===== config.mk =====
export PLATFORM = ihp-sg13g2
export DESIGN_NAME = ras
export DESIGN_NICKNAME = d
export VERILOG_FILES = /design/src/rtl/ras.sv
export SDC_FILE = /design/constraint.sdc
export NUM_CORES = 1
export LEC_CHECK = 0
export BUFFER_PORTS_ARGS = -buffer_cell sg13g2_buf_2
export CAP_MARGIN = 25
export CELL_PAD_IN_SITES_DETAIL_PLACEMENT = 1
export CELL_PAD_IN_SITES_GLOBAL_PLACEMENT = 2
export CORE_MARGIN = 20
export CORE_UTILIZATION = 36
export CTS_CLUSTER_DIAMETER = 60
export DETAILED_ROUTE_END_ITERATION = 8
export PLACE_DENSITY = 0.72
export SYNTH_ARGS = -nofsm -noshare
export SYNTH_HDL_FRONTEND = slang
export SYNTH_SLANG_ARGS = --single-unit
export TNS_END_PERCENT = 100

===== constraint.sdc =====
create_clock -name CLK -period 2.7 [get_ports CLK]
set_input_delay 0.135 -clock CLK [delete_from_list [all_inputs] [get_ports CLK]]
set_output_delay 0.135 -clock CLK [all_outputs]
set_load 0.1 [all_outputs]

===== src/rtl/ras.sv =====
// Return address stack for the fetch predictor, with checkpoint restore
// from the backend on a mispredict.
module ras #(
  parameter int RAS_ENTRIES      = 8,
  parameter int LOG_RAS_ENTRIES  = $clog2(RAS_ENTRIES),
  parameter int RAS_TARGET_WIDTH = 31
) (
  input  logic                        CLK,
  input  logic                        nRST,
  input  logic                        pred_valid,
  input  logic                        pred_push,
  input  logic                        pred_pop,
  input  logic [RAS_TARGET_WIDTH-1:0] pred_push_target,
  output logic [RAS_TARGET_WIDTH-1:0] pred_ret_target,
  output logic                        pred_ret_valid,
  output logic [LOG_RAS_ENTRIES-1:0]  pred_ras_index,
  output logic [LOG_RAS_ENTRIES:0]    pred_ras_count,
  input  logic                        update_valid,
  input  logic [LOG_RAS_ENTRIES-1:0]  update_ras_index,
  input  logic [LOG_RAS_ENTRIES:0]    update_ras_count,
  input  logic                        update_push,
  input  logic                        update_pop,
  input  logic [RAS_TARGET_WIDTH-1:0] update_push_target
);

  localparam logic [LOG_RAS_ENTRIES:0] FULL_COUNT = (LOG_RAS_ENTRIES+1)'(RAS_ENTRIES);

  logic [RAS_TARGET_WIDTH-1:0] entry [RAS_ENTRIES];
  logic [LOG_RAS_ENTRIES-1:0]  ptr, ptr_next;
  logic [LOG_RAS_ENTRIES:0]    count, count_next;

  logic                        op_push, op_pop;
  logic [LOG_RAS_ENTRIES-1:0]  base_ptr;
  logic [LOG_RAS_ENTRIES:0]    base_count;
  logic [RAS_TARGET_WIDTH-1:0] op_target;
  logic                        wr_en;
  logic [LOG_RAS_ENTRIES-1:0]  wr_idx;

  // A backend restore rebases the stack on its checkpoint and wins over any fetch access.
  always_comb begin
    op_push    = 1'b0;
    op_pop     = 1'b0;
    base_ptr   = ptr;
    base_count = count;
    op_target  = pred_push_target;
    if (update_valid) begin
      op_push    = update_push;
      op_pop     = update_pop;
      base_ptr   = update_ras_index;
      base_count = update_ras_count;
      op_target  = update_push_target;
    end else if (pred_valid) begin
      op_push = pred_push;
      op_pop  = pred_pop;
    end

    ptr_next   = base_ptr;
    count_next = base_count;
    wr_en      = 1'b0;
    wr_idx     = base_ptr;
    if (op_push && op_pop) begin
      // Co-routine jump: replace the top in place.
      wr_en = 1'b1;
      if (base_count == '0) count_next = 1;
    end else if (op_push) begin
      ptr_next = base_ptr + 1'b1;
      wr_idx   = ptr_next;
      wr_en    = 1'b1;
      if (base_count != FULL_COUNT) count_next = base_count + 1'b1;
    end else if (op_pop && base_count != '0) begin
      ptr_next   = base_ptr - 1'b1;
      count_next = base_count - 1'b1;
    end
  end

  always_ff @(posedge CLK or negedge nRST) begin
    if (!nRST) begin
      ptr   <= '0;
      count <= '0;
      for (int i = 0; i < RAS_ENTRIES; i++) entry[i] <= '0;
    end else begin
      ptr   <= ptr_next;
      count <= count_next;
      if (wr_en) entry[wr_idx] <= op_target;
    end
  end

  assign pred_ret_target = entry[ptr];
  assign pred_ret_valid  = (count != '0);
  assign pred_ras_index  = ptr;
  assign pred_ras_count  = count;

  // A checkpoint can never hold more than a full stack.
  update_count_legal: assert property (@(posedge CLK) disable iff (!nRST)
    update_valid |-> (update_ras_count <= FULL_COUNT));

endmodule


==> flow_metrics.env <==
export IMPL_via_count=7055
export IMPL_htree_levels=3
export IMPL_layout_common_cells="mux2_1 (319), dfrbpq_1 (255), buf_2 (123), buf_1 (108), mux4_1 (62)"
export IMPL_synthToLayoutAreaGrowth_pct=14.4
export IMPL_grt_usage=0.0669
export IMPL_grt_pass1_vias=8215
export IMPL_taps=0
export IMPL_period_share=0.849
export IMPL_clock_latency_ps=320
export IMPL_slew_viol_final=0
export IMPL_avgViaCountPerCell=7.01
export IMPL_irDropWorstVdd_mv=5.03
export IMPL_slew_limit_headroom=0.760
export IMPL_grt_pass1_wl_um=64300
export IMPL_synthFlopType="dfrbpq_1"
export IMPL_cts_resized_gates=0
export IMPL_antenna_cells=0
export IMPL_layoutNonFillerInstCount=1007
export IMPL_first_iter_violations=259
export IMPL_cp_max_fo=8
export IMPL_layout_nets=1071
export IMPL_portBuffers=115
export IMPL_fmax_mhz=436
export IMPL_crit_arrival_ps=2160
export IMPL_maxCapViolations=0
export IMPL_cpMostUsedCell="buf_1"
export IMPL_synth_area_um2=22300
export IMPL_setup_violations_final=0
export IMPL_cts_sink_count=255
export IMPL_core_um2=61100
export IMPL_fp_row_count=65
export IMPL_die_h_um=289
export IMPL_die_w_um=289
export IMPL_cts_made_buffers=45
export IMPL_path_clk_slew_ps=30
export IMPL_p_leak_nw=2360
export IMPL_start_util=0.365
export IMPL_fin_crit_ps=2290
export IMPL_hold_viol=0
export IMPL_cp_required_ps=2570
export IMPL_postCtsSetupBuffers=0
export IMPL_slowest_delay_ps=300
export IMPL_grt_max_degree=9
export IMPL_syn_nets=879
export IMPL_tightest_slew_ps=603
export IMPL_die_area_um2=83500
export IMPL_rsz0062_at_grt="false"
export IMPL_cts_tree="built"
export IMPL_syn_inst=802
export IMPL_ioPinCount=116
export IMPL_drc=0
export IMPL_hold_buffers=0
export IMPL_ys_warn_count=1
export IMPL_ant_nets=0
export IMPL_dp_hpwl_um=31300
export IMPL_hold_class="in -> reg"
export IMPL_first_pass_iters=4
export IMPL_drv_fanout=0
export IMPL_wl_per_cell_um=42.2
export IMPL_overflow=0
export IMPL_final_common_cell="mux2_1"
export IMPL_antenna_found_initial=0
export IMPL_tns_ps=0
export IMPL_clockBufferDepth=3
export IMPL_ys_ff_latch=255
export IMPL_wl_um=42500
export IMPL_synthDominantCellAreaShare=0.560
export IMPL_skew_ps=14.7
export IMPL_cp_cell_sequence="buf_1 > buf_1 > buf_1 > buf_1 > mux4_1 > mux2_1 > buf_2"
export IMPL_powerDensity_nw_per_um2=664
export IMPL_synthDistinctLibCells=26
export IMPL_yosys_area_top_type="dfrbpq_1"
export IMPL_critPathKind="reg -> out"
export IMPL_critPathLaunchType="flip-flop"
export IMPL_end_kind="output port"
export IMPL_cts_root_buf="buf_8"
export IMPL_outcome="finished clean"
export IMPL_drive_gt1_frac=0.187
export IMPL_place_congestion=0.527
export IMPL_power_mw=17.0
export IMPL_synth_seq_area_share=0.560
export IMPL_yosys_top_cells_area="dfrbpq_1 (56%), mux2_1 (26%), mux4_1 (11%)"
export IMPL_avgSynthCellArea_um2=27.8
export IMPL_crit_slowest_cell="dfrbpq_1"
export IMPL_place_inst=947
[cell type report]
class,instances,area (um^2)
clock inverters,8,67.1
clock buffers,52,2120
fillers,3687,35600
flip-flops and latches,255,12500
multi-input cells,457,8900
repair buffers,235,1960
[routing by layer]
layer	vias to the layer above	wire length, um	global-route usage
Metal4	0	189	0.000308
Metal5	-	0	0
Metal1	3628	-	-
Metal3	28	19700	0.112
Metal2	3399	22600	0.160
[critical path, delay by kind of cell (launching register included)]
family	cells	cell delay, ps
DFF	1	300
buffers and inverters	5	1250
muxes	2	300
[logic make-up after synthesis]
logic type	Yosys count	synth area share
mux	381	0.365
xor+xnor	4	0.00260
compound gates	22	0.00983
buf+inv	90	0.0417
simple gates	50	0.0212
flops	255	0.560
[stage by stage]
stage	setup slack, ps	hold slack, ps	cell area (um^2)	util
after global routing	196	125	25500	0.418
after CTS	311	112	25500	0.418
after global placement	538	308	23400	0.382
final	408	140	25500	0.418
after detailed placement	516	309	23400	0.382
after floorplan	870	232	22300	-
[power by group]
group / switching [mW] / total (mW) / internal, mW
Combinational: 2.73 / 4.96 / 2.23
Clock: 1.22 / 3.73 / 2.51
Sequential: 0.637 / 8.26 / 7.62
Total: 4.59 / 17.0 / 12.4
[synthesized netlist by cell type (all sizes together), types with 2 or more instances]
master,count
nor2b,5
and2,4
dfrbpq,255
a22oi,2
a21oi,7
mux2,319
o21ai,9
xnor2,4
buf,90
or2,3
nor3,2
nor4,2
nand3b,4
nand2b,3
mux4,62
nor2,9
nand2,8
nand3,7
a21o,3
[registers in the layout, indices dropped and copies added (netlist names)]
signal / cells
entry: 248
pred_ras_index: 3
pred_ras_count: 4
[final timing paths]
| check | startpoint | endpoint | slack (ps) | cells past startpoint |
|---|---|---|---|---|
| max | pred_ras_index[0] | pred_ret_target[13] | 410 | 7 |
| min | update_ras_count[2] | pred_ras_count[2] | 140 | 3 |
| max reg2reg | pred_ras_index[1] | entry[42] | 710 | 6 |
| min reg2reg | entry[166] | entry[166] | 320 | 1 |
| max in group asynchronous | nRST | entry[200] | 1750 | 5 |
| min in group asynchronous | nRST | entry[173] | 220 | 2 |
(Power assumes the default switching activity.)
